==> src/rtl/pipeline_if_fetch_stage.sv <==
// rtl/pipeline_if_fetch_stage.sv - IF stage: sequential fetch over req/ack imem, fetch FIFO, registered IF->ID outputs
// Optional define IF_PERF_CNT_EN adds perf_fetch_cnt/perf_bubble_cnt outputs.
module pipeline_if_fetch_stage #(
  parameter logic [63:0] RESET_PC  = 64'h0,
  parameter logic [31:0] NOP_INST  = 32'h0000_0013,
  parameter int          BUF_DEPTH = 2
) (
  input  logic        clk,
  input  logic        reset,
  input  logic        stall_ID,
  input  logic        redirect_en,
  input  logic [63:0] redirect_pc,
  output logic        imem_req,
  output logic [63:0] imem_addr,
  input  logic        imem_ack,
  input  logic [31:0] imem_rdata,
  output logic [31:0] instruction_IF,
  output logic [63:0] pc_IF,
  output logic        valid_IF
`ifdef IF_PERF_CNT_EN
  ,
  output logic [31:0] perf_fetch_cnt,
  output logic [31:0] perf_bubble_cnt
`endif
);

  localparam int PW = $clog2(BUF_DEPTH);
  localparam int CW = PW + 1;
  localparam logic [CW-1:0] DEPTH_C = CW'(BUF_DEPTH);

  typedef enum logic [1:0] {S_IDLE, S_FETCH, S_HOLD, S_DISCARD} state_t;

  state_t        state, state_n;
  logic [63:0]   fetch_pc, fetch_pc_n;
  logic [63:0]   disc_addr, disc_addr_n;
  logic [63:0]   mem_pc   [BUF_DEPTH];
  logic [31:0]   mem_inst [BUF_DEPTH];
  logic [PW-1:0] wr_ptr, rd_ptr;
  logic [CW-1:0] count, count_after;
  logic          push, pop, flush;

  always_comb begin
    state_n     = state;
    fetch_pc_n  = fetch_pc;
    disc_addr_n = disc_addr;
    push        = 1'b0;
    flush       = 1'b0;
    imem_req    = 1'b0;
    imem_addr   = fetch_pc;
    pop         = !stall_ID && !redirect_en && (count != '0);

    case (state)
      S_IDLE: state_n = S_FETCH;
      S_FETCH: begin
        imem_req = (count < DEPTH_C);
        if (imem_req && imem_ack) begin
          push       = 1'b1;
          fetch_pc_n = fetch_pc + 64'd4;
        end
      end
      S_HOLD: if (count < DEPTH_C) state_n = S_FETCH;
      S_DISCARD: begin
        imem_req  = 1'b1;
        imem_addr = disc_addr;
        if (imem_ack) state_n = S_FETCH;
      end
      default: state_n = S_IDLE;
    endcase

    // Redirect wins over ack-push; an unanswered request becomes a wrong-path one to be drained.
    if (redirect_en) begin
      flush      = 1'b1;
      push       = 1'b0;
      fetch_pc_n = redirect_pc & ~64'h3;
      case (state)
        S_FETCH: begin
          if (imem_req && !imem_ack) begin
            state_n     = S_DISCARD;
            disc_addr_n = fetch_pc;
          end else begin
            state_n = S_FETCH;
          end
        end
        S_DISCARD: state_n = imem_ack ? S_FETCH : S_DISCARD;
        default:   state_n = S_FETCH;
      endcase
    end

    count_after = count + CW'(push) - CW'(pop);
    if (!redirect_en && state == S_FETCH && push && count_after == DEPTH_C)
      state_n = S_HOLD;
  end

  always_ff @(posedge clk) begin
    if (reset) begin
      state     <= S_IDLE;
      fetch_pc  <= RESET_PC;
      disc_addr <= RESET_PC;
      wr_ptr    <= '0;
      rd_ptr    <= '0;
      count     <= '0;
    end else begin
      state     <= state_n;
      fetch_pc  <= fetch_pc_n;
      disc_addr <= disc_addr_n;
      if (flush) begin
        wr_ptr <= '0;
        rd_ptr <= '0;
        count  <= '0;
      end else begin
        if (push) wr_ptr <= wr_ptr + 1'b1;
        if (pop)  rd_ptr <= rd_ptr + 1'b1;
        count <= count_after;
      end
    end
  end

  always_ff @(posedge clk) begin
    if (push) begin
      mem_pc[wr_ptr]   <= fetch_pc;
      mem_inst[wr_ptr] <= imem_rdata;
    end
  end

  always_ff @(posedge clk) begin
    if (reset) begin
      instruction_IF <= NOP_INST;
      pc_IF          <= 64'h0;
      valid_IF       <= 1'b0;
    end else if (redirect_en) begin
      instruction_IF <= NOP_INST;
      valid_IF       <= 1'b0;
    end else if (!stall_ID) begin
      if (pop) begin
        instruction_IF <= mem_inst[rd_ptr];
        pc_IF          <= mem_pc[rd_ptr];
        valid_IF       <= 1'b1;
      end else begin
        instruction_IF <= NOP_INST;
        valid_IF       <= 1'b0;
      end
    end
  end

`ifdef IF_PERF_CNT_EN
  always_ff @(posedge clk) begin
    if (reset) begin
      perf_fetch_cnt  <= 32'h0;
      perf_bubble_cnt <= 32'h0;
    end else begin
      if (push) perf_fetch_cnt <= perf_fetch_cnt + 32'd1;
      if (!stall_ID && !pop) perf_bubble_cnt <= perf_bubble_cnt + 32'd1;
    end
  end
`endif

endmodule

==> config.mk <==
export PLATFORM = asap7
export DESIGN_NAME = pipeline_if_fetch_stage
export DESIGN_NICKNAME = d
export VERILOG_FILES = /design/src/rtl/pipeline_if_fetch_stage.sv
export SDC_FILE = /design/constraint.sdc
export NUM_CORES = 1
export LEC_CHECK = 0
export BUFFER_PORTS_ARGS = -buffer_cell BUFx4_ASAP7_75t_R
export CAP_MARGIN = 20
export CORE_MARGIN = 1.5
export CORE_UTILIZATION = 60
export CORNER = TC
export CTS_CLUSTER_DIAMETER = 30
export DETAILED_ROUTE_END_ITERATION = 8
export PLACE_DENSITY = 0.83
export SLEW_MARGIN = 20
export SYNTH_ARGS = -nofsm -noshare
export SYNTH_HDL_FRONTEND = slang
export SYNTH_SLANG_ARGS = --single-unit
==> constraint.sdc <==
# times in ps, capacitances in fF
create_clock -name clk -period 950 [get_ports clk]
set_input_delay 142.5 -clock clk [delete_from_list [all_inputs] [get_ports clk]]
set_output_delay 142.5 -clock clk [all_outputs]
set_load 1 [all_outputs]
==> results.md, run 1 <==
- Status: completed
- Final WL: 6240 µm
- Internal: 0.000888 W
- Non-Filler Instances: 2436
- End of the worst hold path: mem_pc[0][62]
- CP peak stage delay: 84 ps
- Clock Sinks: 414
- Design Power: 0.00118 W
- Sequential area share after synthesis: 0.426
- Mapped Area: 283 µm²
- Hold Crit Depth: 1
- Count of pins over their slew limit: 0
- M4 usage: 0.0419
- Yosys warns: 1
- DPL Wire Length: 4220 µm
- M3 GRT Util: 0.252
- Gate power share: 0.147
- DR iter-0 viols: 525
- Initial Utilization: 0.604
- Reg power frac: 0.547
- Reg clk slew, reported paths: 17 ps
- RR Endpoint: mem_pc[0][31]
- Post-synth top area share: 0.426
- Area contributors post-synth: DFFHQNx1 43%, NAND2x1 9.2%, OA21x2 6.1%
- Relative slew slack: 0.172
- Grt total ovfl: 0
- Fin nets: 2362
- Max Fclk: 1820 MHz
- Max-capacitance violation count: 0
- Endpoints failing setup: 0
- Routing usage on M2: 0.261
- Via density: 8.00
- Fin crit period: 548 ps
- Cts repair resizes: 0
- Most numerous cell in the Yosys netlist: DFFHQNx1
- Worst slew pin tran: 265 ps
- Via count: 19500
- Final period util: 0.577
- CP Class: register to output pin
- Chip height: 24.7 µm
- Share of cells above drive strength 1: 0.372
- Reg2Reg Setup Slack: 445 ps
- Leak: 295 nW
- CP Capture Type: output pin
- M3 Routed Length: 3110 µm
- Endpoints failing hold: 0
- Postcts setup bufs: 0
- # IOs: 263
- Port buffer count: 256
- Critical Path RT: 808 ps
- Num rows: 80
- M2 Wirelength: 2210 µm
- Avg WL per Cell: 2.56 µm
- Area Growth Syn to Fin: 9.88%
- FF+latch count, synth: 414
- DRC: 0
- RD Place Congestion: 0.562
- Clk buf depth: 3
- Hold Buf Count CTS: 0
- Mapped Cells: 2151
- Post-Place Worst Slack: 357 ps
- P_sw: 0.000294 W
- Total GRT Usage: 0.119
- TritonCTS buffer count: 22
- Reg2Reg Depth: 7
- Setup Skew: 10.8 ps
- Net Sw Frac: 0.249
- Final setup TNS: 0 ps
- Hold crit path type: register to register
- Vias in the first global route: 18100
- Distinct cells, synth: 32
- Crit-path cells: OR2x2, BUFx3, NAND2x1, OA21x2, BUFx4
- Core Area: 469 µm²
- Top_reg_cell synth: DFFHQNx1
- RR Startpoint: state[0]
- Root Driver: BUFx8
- Grt peak-use layer: M2
- Placed Area: 301 µm²
- Max VDD drop: 2.83 mV
- Antenna viol nets, final: 0
- Total inserted antenna cells: 0
- Final worst setup slack: 402 ps
- DR pass1 iterations: 4
- Chip width: 24.7 µm
- Global-route wire length before repair: 9640 µm
- Hold Path Origin: mem_pc[0][62]
- Placed Cells: 2394
- RSZ-0062 raised after global routing: false
- PwrDens: 3800 mW/mm²
- Crit path launch type: register
- Htree depth: 1
- Fin area: 311 µm²
- Average cell area after synthesis: 0.132 µm²
- Slowest-stage cell, CP: OR2x2
- Crit Path Max Fanout: 32
- Clock power frac: 0.306
- Synth top cells by count: 414 x DFFHQNx1, 298 x NAND2x1, 179 x BUFx2
- WL M4: 728 µm
- CTS tree: built
- Largest net degree at the start of global routing: 65
- Latest clock arrival within the worst-skew pair: 95 ps
- Die area: 611 µm²
- Post-synth top area cell: DFFHQNx1
- Post-synth ARST share: 0
- Worst EP arrival: 406 ps
==> registers in the layout, summed over array words and instances (netlist names), named ones only <==
register        flops
mem_pc            124
valid_IF            1
rd_ptr              1
instruction_IF     32
mem_inst           64
wr_ptr              1
disc_addr          62
pc_IF              62
count               2
state               2
fetch_pc           62
==> worst max-delay path: cells and delay by family, from the launching register on <==
| kind | cells | cell delay [ps] |
|---|---|---|
| and+or+nand+nor | 2 | 101 |
| buffers and inverters | 2 | 101 |
| DFF | 1 | 79 |
| AOI/OAI and AO/OA | 1 | 22 |
==> how the worst max path moves through the flow <==
| stage | startpoint | to | slack [ps] | cells past startpoint |
|---|---|---|---|---|
| finish | state[1] | imem_addr[23] | 402 | 5 |
| global route | state[1] | imem_addr[62] | 385 | 5 |
| CTS | state[1] | imem_addr[22] | 398 | 5 |
| detailed placement | redirect_en | mem_inst[1][17] | 357 | 7 |
| global placement | redirect_en | mem_inst[1][18] | 369 | 7 |
| floorplan | fetch_pc[10] | fetch_pc[63] | 578 | 9 |
==> layout make-up <==
class / instances / area, µm²
clock buffers: 34 / 8.41
repair buffers: 282 / 29.2
tie cells: 4 / 0.175
multi-input cells: 1366 / 140
clock inverters: 5 / 0.408
inverters: 171 / 7.54
flip-flops and latches: 414 / 121
well taps: 160 / 4.67
fillers: 2330 / 158
==> power groups by stage <==
stage | logic (W) | registers, W | clock network (W)
after floorplan | 0.000147 | 0.000653 | 0
after global placement | 0.000170 | 0.000663 | 0
after detailed placement | 0.000173 | 0.000665 | 0
after CTS | 0.000174 | 0.000648 | 0.000363
after global routing | 0.000182 | 0.000650 | 0.000376
final | 0.000174 | 0.000647 | 0.000362
==> routing by layer <==
layer	part of all wire	vias to the layer above
M2	0.36	10600
M1	-	7496
M5	0.030	0
M3	0.50	1176
M6	0	0
M4	0.12	203
M7	0	-
==> cells in the final DEF (no fill, tap or decap), types with 2 or more instances in the layout <==
master | Yosys | final
AO32x1 | 54 | 54
NAND2x1 | 298 | 298
AND2x2 | 105 | 105
OAI21x1 | 19 | 19
AND4x1 | 2 | 2
INVx2 | 0 | 4
AOI211x1 | 63 | 63
OR3x1 | 59 | 59
BUFx6f | 2 | 2
OA21x2 | 168 | 168
OR4x1 | 48 | 48
BUFx3 | 17 | 21
BUFx4f | 1 | 4
BUFx2 | 179 | 5
OR5x1 | 16 | 16
OR2x2 | 86 | 86
AND3x1 | 11 | 11
BUFx8 | 0 | 3
INVx3 | 0 | 4
INVx1 | 171 | 167
DFFHQNx1 | 414 | 413
AO22x1 | 10 | 10
NOR3x1 | 4 | 4
XOR2x2 | 2 | 2
TIELOx1 | 1 | 4
AO21x1 | 84 | 84
OA211x2 | 141 | 141
AO221x1 | 6 | 6
NOR2x1 | 93 | 93
XNOR2x2 | 18 | 18
BUFx16f | 0 | 23
BUFx4 | 0 | 256
AOI21x1 | 75 | 75
==> per-stage QoR <==
step / utilization / hold slack, ps
3_5_place_dp: 0.643 / 51.7
2_1_floorplan: - / 50.2
6_report: 0.663 / 51.2
5_1_grt: 0.663 / 52.7
3_3_place_gp: 0.642 / 51.3
4_1_cts: 0.661 / 51.7
==> cells by family after synthesis <==
kind of cell              synth area share
and+or+nand+nor                      0.229
AOI/OAI and AO/OA                    0.254
DFF                                  0.426
buffers and inverters               0.0792
xor gates and xnor gates            0.0113
other                             0.000155
Note: power is estimated with default switching activity, not from simulation.
==> inputs of run 2 (changes only) <==
--- a/config.mk
+++ b/config.mk
@@ -8,11 +8,11 @@
 export BUFFER_PORTS_ARGS = -buffer_cell BUFx4_ASAP7_75t_R
 export CAP_MARGIN = 20
 export CORE_MARGIN = 1.5
-export CORE_UTILIZATION = 60
+export CORE_UTILIZATION = 59
 export CORNER = TC
 export CTS_CLUSTER_DIAMETER = 30
 export DETAILED_ROUTE_END_ITERATION = 8
-export PLACE_DENSITY = 0.83
+export PLACE_DENSITY = 0.82
 export SLEW_MARGIN = 20
 export SYNTH_ARGS = -nofsm -noshare
 export SYNTH_HDL_FRONTEND = slang
==> constraint.sdc (replaced) <==
# times in ps, capacitances in fF
create_clock -name clk -period 555 [get_ports clk]
set_input_delay 83.25 -clock clk [delete_from_list [all_inputs] [get_ports clk]]
set_output_delay 83.25 -clock clk [all_outputs]
set_load 1 [all_outputs]
==> results.md, run 2 (synthesis results as in run 1) <==
- Status: completed
- CP peak stage delay: 78 ps
- FILL cells: 2390
- Port buffer count: 256
- Max Fclk: 2090 MHz
- Total GRT Usage: 0.117
- Hold WS: 14.2 ps
- Relative slew slack: 0.287
- Share of cells above drive strength 1: 0.375
- Worst slew pin tran: 228 ps
- Via density: 8.00
- Reg2Reg Depth: 8
- CP Class: register to output pin
- Endpoints failing hold: 0
- Endpoints failing setup: 0
- Latest clock arrival within the worst-skew pair: 96 ps
- CP Capture Type: output pin
- Count of pins over their slew limit: 0
- Worst EP arrival: 395 ps
- Global-route wire length before repair: 9590 µm
- P_sw: 0.000517 W
- Largest net degree at the start of global routing: 104
- Leak: 302 nW
- Most common cell after layout, fill and taps aside: DFFHQNx1
- Net Sw Frac: 0.243
- Core Area: 472 µm²
- Antenna viol nets, final: 0
- RD Place Congestion: 0.571
- Avg WL per Cell: 2.56 µm
- DRC: 0
- DPL Wire Length: 4240 µm
- Reg clk slew, reported paths: 19 ps
- Chip height: 24.9 µm
- Area Growth Syn to Fin: 11.2%
- Root Driver: BUFx8
- Clock Sinks: 414
- Hold Crit Depth: 2
- Clk buf depth: 3
- Max-capacitance violation count: 0
- Total inserted antenna cells: 0
- Biggest register: mem_pc
- Vias in the first global route: 18100
- Grt total ovfl: 0
- Hold Buf Count CTS: 0
- Via count: 19600
- TritonCTS buffer count: 23
- Regs by FF count: mem_pc x124, mem_inst x64
- CTS tree: built
- Hold crit path type: input port to register
- DR iter-0 viols: 436
- Slowest-stage cell, CP: DFFHQNx1
- Die area: 620 µm²
- Internal: 0.00161 W
- Chip width: 24.9 µm
- Fin nets: 2374
- Commonest cells after routing, fill and taps aside: 413 x DFFHQNx1, 298 x NAND2x1, 256 x BUFx4
- Multi-input gate area: 140 µm²
- Final WL: 6260 µm
- Crit path launch type: register
- Crit-path cells: OR2x2, BUFx6f, NAND2x1, OA21x2, BUFx4
- Crit Path Max Fanout: 46
- Max VDD drop: 4.93 mV
- Reg power frac: 0.519
- Sequential cell area: 121 µm²
- Initial Utilization: 0.599
- Fin crit period: 479 ps
- Htree depth: 1
- # IOs: 263
- Postcts setup bufs: 0
- Final Util: 0.667
- Max FFs per register: 124
- Setup Skew: 12.3 ps
- DR pass1 iterations: 4
- Num rows: 80
- Critical Path RT: 472 ps
- Gate power share: 0.142
- Final setup TNS: 0 ps
- Final period util: 0.862
- RSZ-0062 raised after global routing: false
- Cts repair resizes: 0
- Clock power frac: 0.340
- PwrDens: 6770 mW/mm²
## run 2: cell count changes in the layout (fill, tap and decap cells not counted), sizes merged
cell	delta
BUF	+14
CKINVDC	+1
INV	-2
## run 2: path summary, 6_finish.rpt
| kind | startpoint | to | slack, ps |
|---|---|---|---|
| min | imem_rdata[31] | mem_inst[1][31] | 14 |
| max | state[0] | imem_addr[62] | 76 |
| min reg2reg | mem_pc[0][15] | mem_pc[0][15] | 51 |
| max reg2reg | state[0] | mem_inst[1][20] | 115 |
## run 2: layout make-up
cell class                      instances  share of cell area
Multi-Input combinational cell       1366               0.444
Sequential cell                       414               0.383
Timing Repair Buffer                  293              0.0973
Clock buffer                           37              0.0335
Inverter                              171              0.0239
Tap cell                              160              0.0148
Clock inverter                          4             0.00222
Tie cell                                4            0.000556
## run 2: worst max-delay path, delay by kind of cell, from the launching register on
family	cells	cell delay, ps
and+or+nand+nor	2	90
DFF	1	78
AOI/OAI and AO/OA	1	26
buffers and inverters	2	67
## run 2: power by group through the flow
stage	combinational [W]	sequential, W	clock (W)
after global placement	0.000295	0.00113	0
after CTS	0.000301	0.00111	0.000726
after global routing	0.000316	0.00111	0.000752
final	0.000302	0.00111	0.000723
after detailed placement	0.000299	0.00114	0
after floorplan	0.000252	0.00112	0
## run 2: metrics by stage
stage / total power (W) / worst slack (ps) / cells / area [µm²]
after global routing: 0.00218 / 66.2 / 2449 / 315
after global placement: 0.00143 / 125 / 2404 / 302
after detailed placement: 0.00143 / 124 / 2404 / 302
final: 0.00213 / 76.4 / 2449 / 315
after floorplan: 0.00137 / 183 / 2154 / 283
after CTS: 0.00213 / 95.6 / 2445 / 314
## run 2: routing by layer
metal	routed length, µm	global-route usage	share of wire
M6	0	0	0
M5	198	0.0221	0.032
M2	2220	0.273	0.36
M4	805	0.0360	0.13
M3	3030	0.240	0.48
M7	0	0	0
==> inputs of run 3 (changes only) <==
--- a/config.mk
+++ b/config.mk
@@ -7,12 +7,13 @@
 export LEC_CHECK = 0
 export BUFFER_PORTS_ARGS = -buffer_cell BUFx4_ASAP7_75t_R
 export CAP_MARGIN = 20
+export CORE_ASPECT_RATIO = 0.8
 export CORE_MARGIN = 1.5
-export CORE_UTILIZATION = 59
+export CORE_UTILIZATION = 53
 export CORNER = TC
 export CTS_CLUSTER_DIAMETER = 30
 export DETAILED_ROUTE_END_ITERATION = 8
-export PLACE_DENSITY = 0.82
+export PLACE_DENSITY = 0.78
 export SLEW_MARGIN = 20
 export SYNTH_ARGS = -nofsm -noshare
 export SYNTH_HDL_FRONTEND = slang
==> constraint.sdc (replaced) <==
# times in ps, capacitances in fF
create_clock -name clk -period 400 [get_ports clk]
set_input_delay 60 -clock clk [delete_from_list [all_inputs] [get_ports clk]]
set_output_delay 60 -clock clk [all_outputs]
set_load 1 [all_outputs]
==> results.md, run 3 (synthesis results as in run 1) <==
- Status: completed
- M2 Wirelength: 2430 µm
- Root Driver: BUFx8
- CTS tree: built
- Latest clock arrival within the worst-skew pair: 99 ps
- Biggest register: mem_pc
- Clk buf depth: 3
- Worst slew pin tran: 245 ps
- Commonest cells after routing, fill and taps aside: 412 x DFFHQNx1, 294 x NAND2x1, 256 x BUFx4
- Grt total ovfl: 0
- Max Fclk: 2590 MHz
- Max VDD drop: 4.15 mV
- RD Place Congestion: 0.621
- Clock Sinks: 414
- CP delay by family, top: simple AND/OR/NAND/NOR gates
- TritonCTS buffer count: 22
- DR iter-0 viols: 419
- Port buffer count: 256
- DRC: 0
- M3 Routed Length: 3080 µm
- Slowest-stage cell, CP: DFFHQNx1
- Via count: 20200
- WP buf/inv: 0
- Final setup TNS: 0 ps
- Chip height: 23.7 µm
- Die area: 683 µm²
- Post-Place Worst Slack: 19.0 ps
- DR top layer: M6
- Initial Utilization: 0.534
- Max FFs per register: 124
- DPL Wire Length: 4440 µm
- # IOs: 263
- Area Growth Syn to Fin: 13.7%
- DR pass1 iterations: 4
- Critical Path RT: 488 ps
- Endpoints failing hold: 0
- RSZ-0062 raised after global routing: false
- Share of cells above drive strength 1: 0.399
- CP Launch Point: fetch_pc[6]
- Global-route wire length before repair: 9850 µm
- Fin nets: 2455
- Avg WL per Cell: 2.56 µm
- CP Class: register to register
- Core Area: 530 µm²
- CP peak stage delay: 69 ps
- CP dominant cell by count: OR5x1
- CP Capture Type: register
- Relative slew slack: 0.233
- Regs by FF count: mem_pc x124, mem_inst x64
- Vias in the first global route: 18400
- Max-capacitance violation count: 0
- Final worst setup slack: 13.8 ps
- PwrDens: 9070 mW/mm²
- Hold Path Origin: redirect_pc[45]
- Crit Path Max Fanout: 8
- Leak: 311 nW
- Largest net degree at the start of global routing: 112
- Final WL: 6550 µm
- Count of pins over their slew limit: 0
- Num rows: 76
- Antenna viol nets, final: 0
- Via density: 7.91
- Chip width: 28.8 µm
- Worst EP arrival: 474 ps
- Crit-path cells: OR5x1, OR5x1, OR2x2, OR4x2, OA211x2, OR3x1
- Htree depth: 1
- Reg clk slew, reported paths: 24 ps
- Total GRT Usage: 0.110
- Hold crit path type: input port to register
- Most common cell after layout, fill and taps aside: DFFHQNx1
- Fin crit period: 386 ps
- RR Startpoint: fetch_pc[6]
- Endpoints failing setup: 0
- Total inserted antenna cells: 0
- Crit path launch type: register
- Setup Skew: 12.5 ps
- WL M4: 771 µm
- Final period util: 0.965
## run 3: cell types whose count changed in the layout (fill, tap and decap cells not counted), moves of 2 or more
| cell | before | now |
|---|---|---|
| INVx3 | 0 | 2 |
| BUFx3 | 25 | 61 |
| BUFx2 | 3 | 43 |
| NAND2x2 | 0 | 4 |
| BUFx8 | 3 | 5 |
| NAND2x1 | 298 | 294 |
| BUFx24 | 6 | 4 |
| BUFx12f | 2 | 0 |
| BUFx10 | 2 | 5 |
## run 3: cell type report
| type | count | area [µm²] |
|---|---|---|
| Tie cell | 4 | 0.175 |
| Tap cell | 191 | 5.57 |
| Sequential cell | 414 | 121 |
| Clock inverter | 7 | 0.787 |
| Clock buffer | 32 | 9.40 |
| Fill cell | 2659 | 208 |
| Multi-Input combinational cell | 1366 | 140 |
| Timing Repair Buffer | 375 | 37.4 |
| Inverter | 171 | 7.54 |
## run 3: layer usage
layer,vias to the layer above,GRT usage
M4,264,0.0335
M1,7682,-
M7,-,0
M3,1334,0.221
M6,0,0
M5,2,0.0247
M2,11000,0.259
## run 3: what timing repair did
action,4_1_cts,5_1_grt
resized for setup,5,13
endpoints found under the hold margin,70,4
endpoints found under the setup margin,30,43
setup buffers,2,2
pin swaps,0,3
cloned,0,2
hold buffers,38,4
## run 3: worst paths after layout
kind                   end  cells after the start  slack (ps)
max reg2reg   fetch_pc[63]                      6          14
max           fetch_pc[63]                      6          14
min           fetch_pc[45]                      3           6
min reg2reg  mem_pc[0][11]                      1          51
## run 3: worst reg2reg max path: cells and delay by family, from the launching register on
family,cells,stage delay (ps)
simple gates,5,267
compound gates,1,42
flops,1,69
## run 3: through the flow
stage	power, W	instance area, µm²	utilization	std cells	hold slack [ps]
CTS	0.00293	320	0.605	2552	1.87
global placement	0.00199	307	0.580	2473	51.2
floorplan	0.00190	283	-	2154	50.2
finish	0.00292	322	0.608	2560	6.06
global route	0.00299	322	0.608	2560	2.86
detailed placement	0.00200	307	0.580	2473	51.8
## run 3: power by group
part	total, W	switching [W]	internal (W)
Sequential	0.00152	0.0000948	0.00142
Clock	0.000954	0.000441	0.000512
Combinational	0.000448	0.000191	0.000257
Total	0.00292	0.000727	0.00219
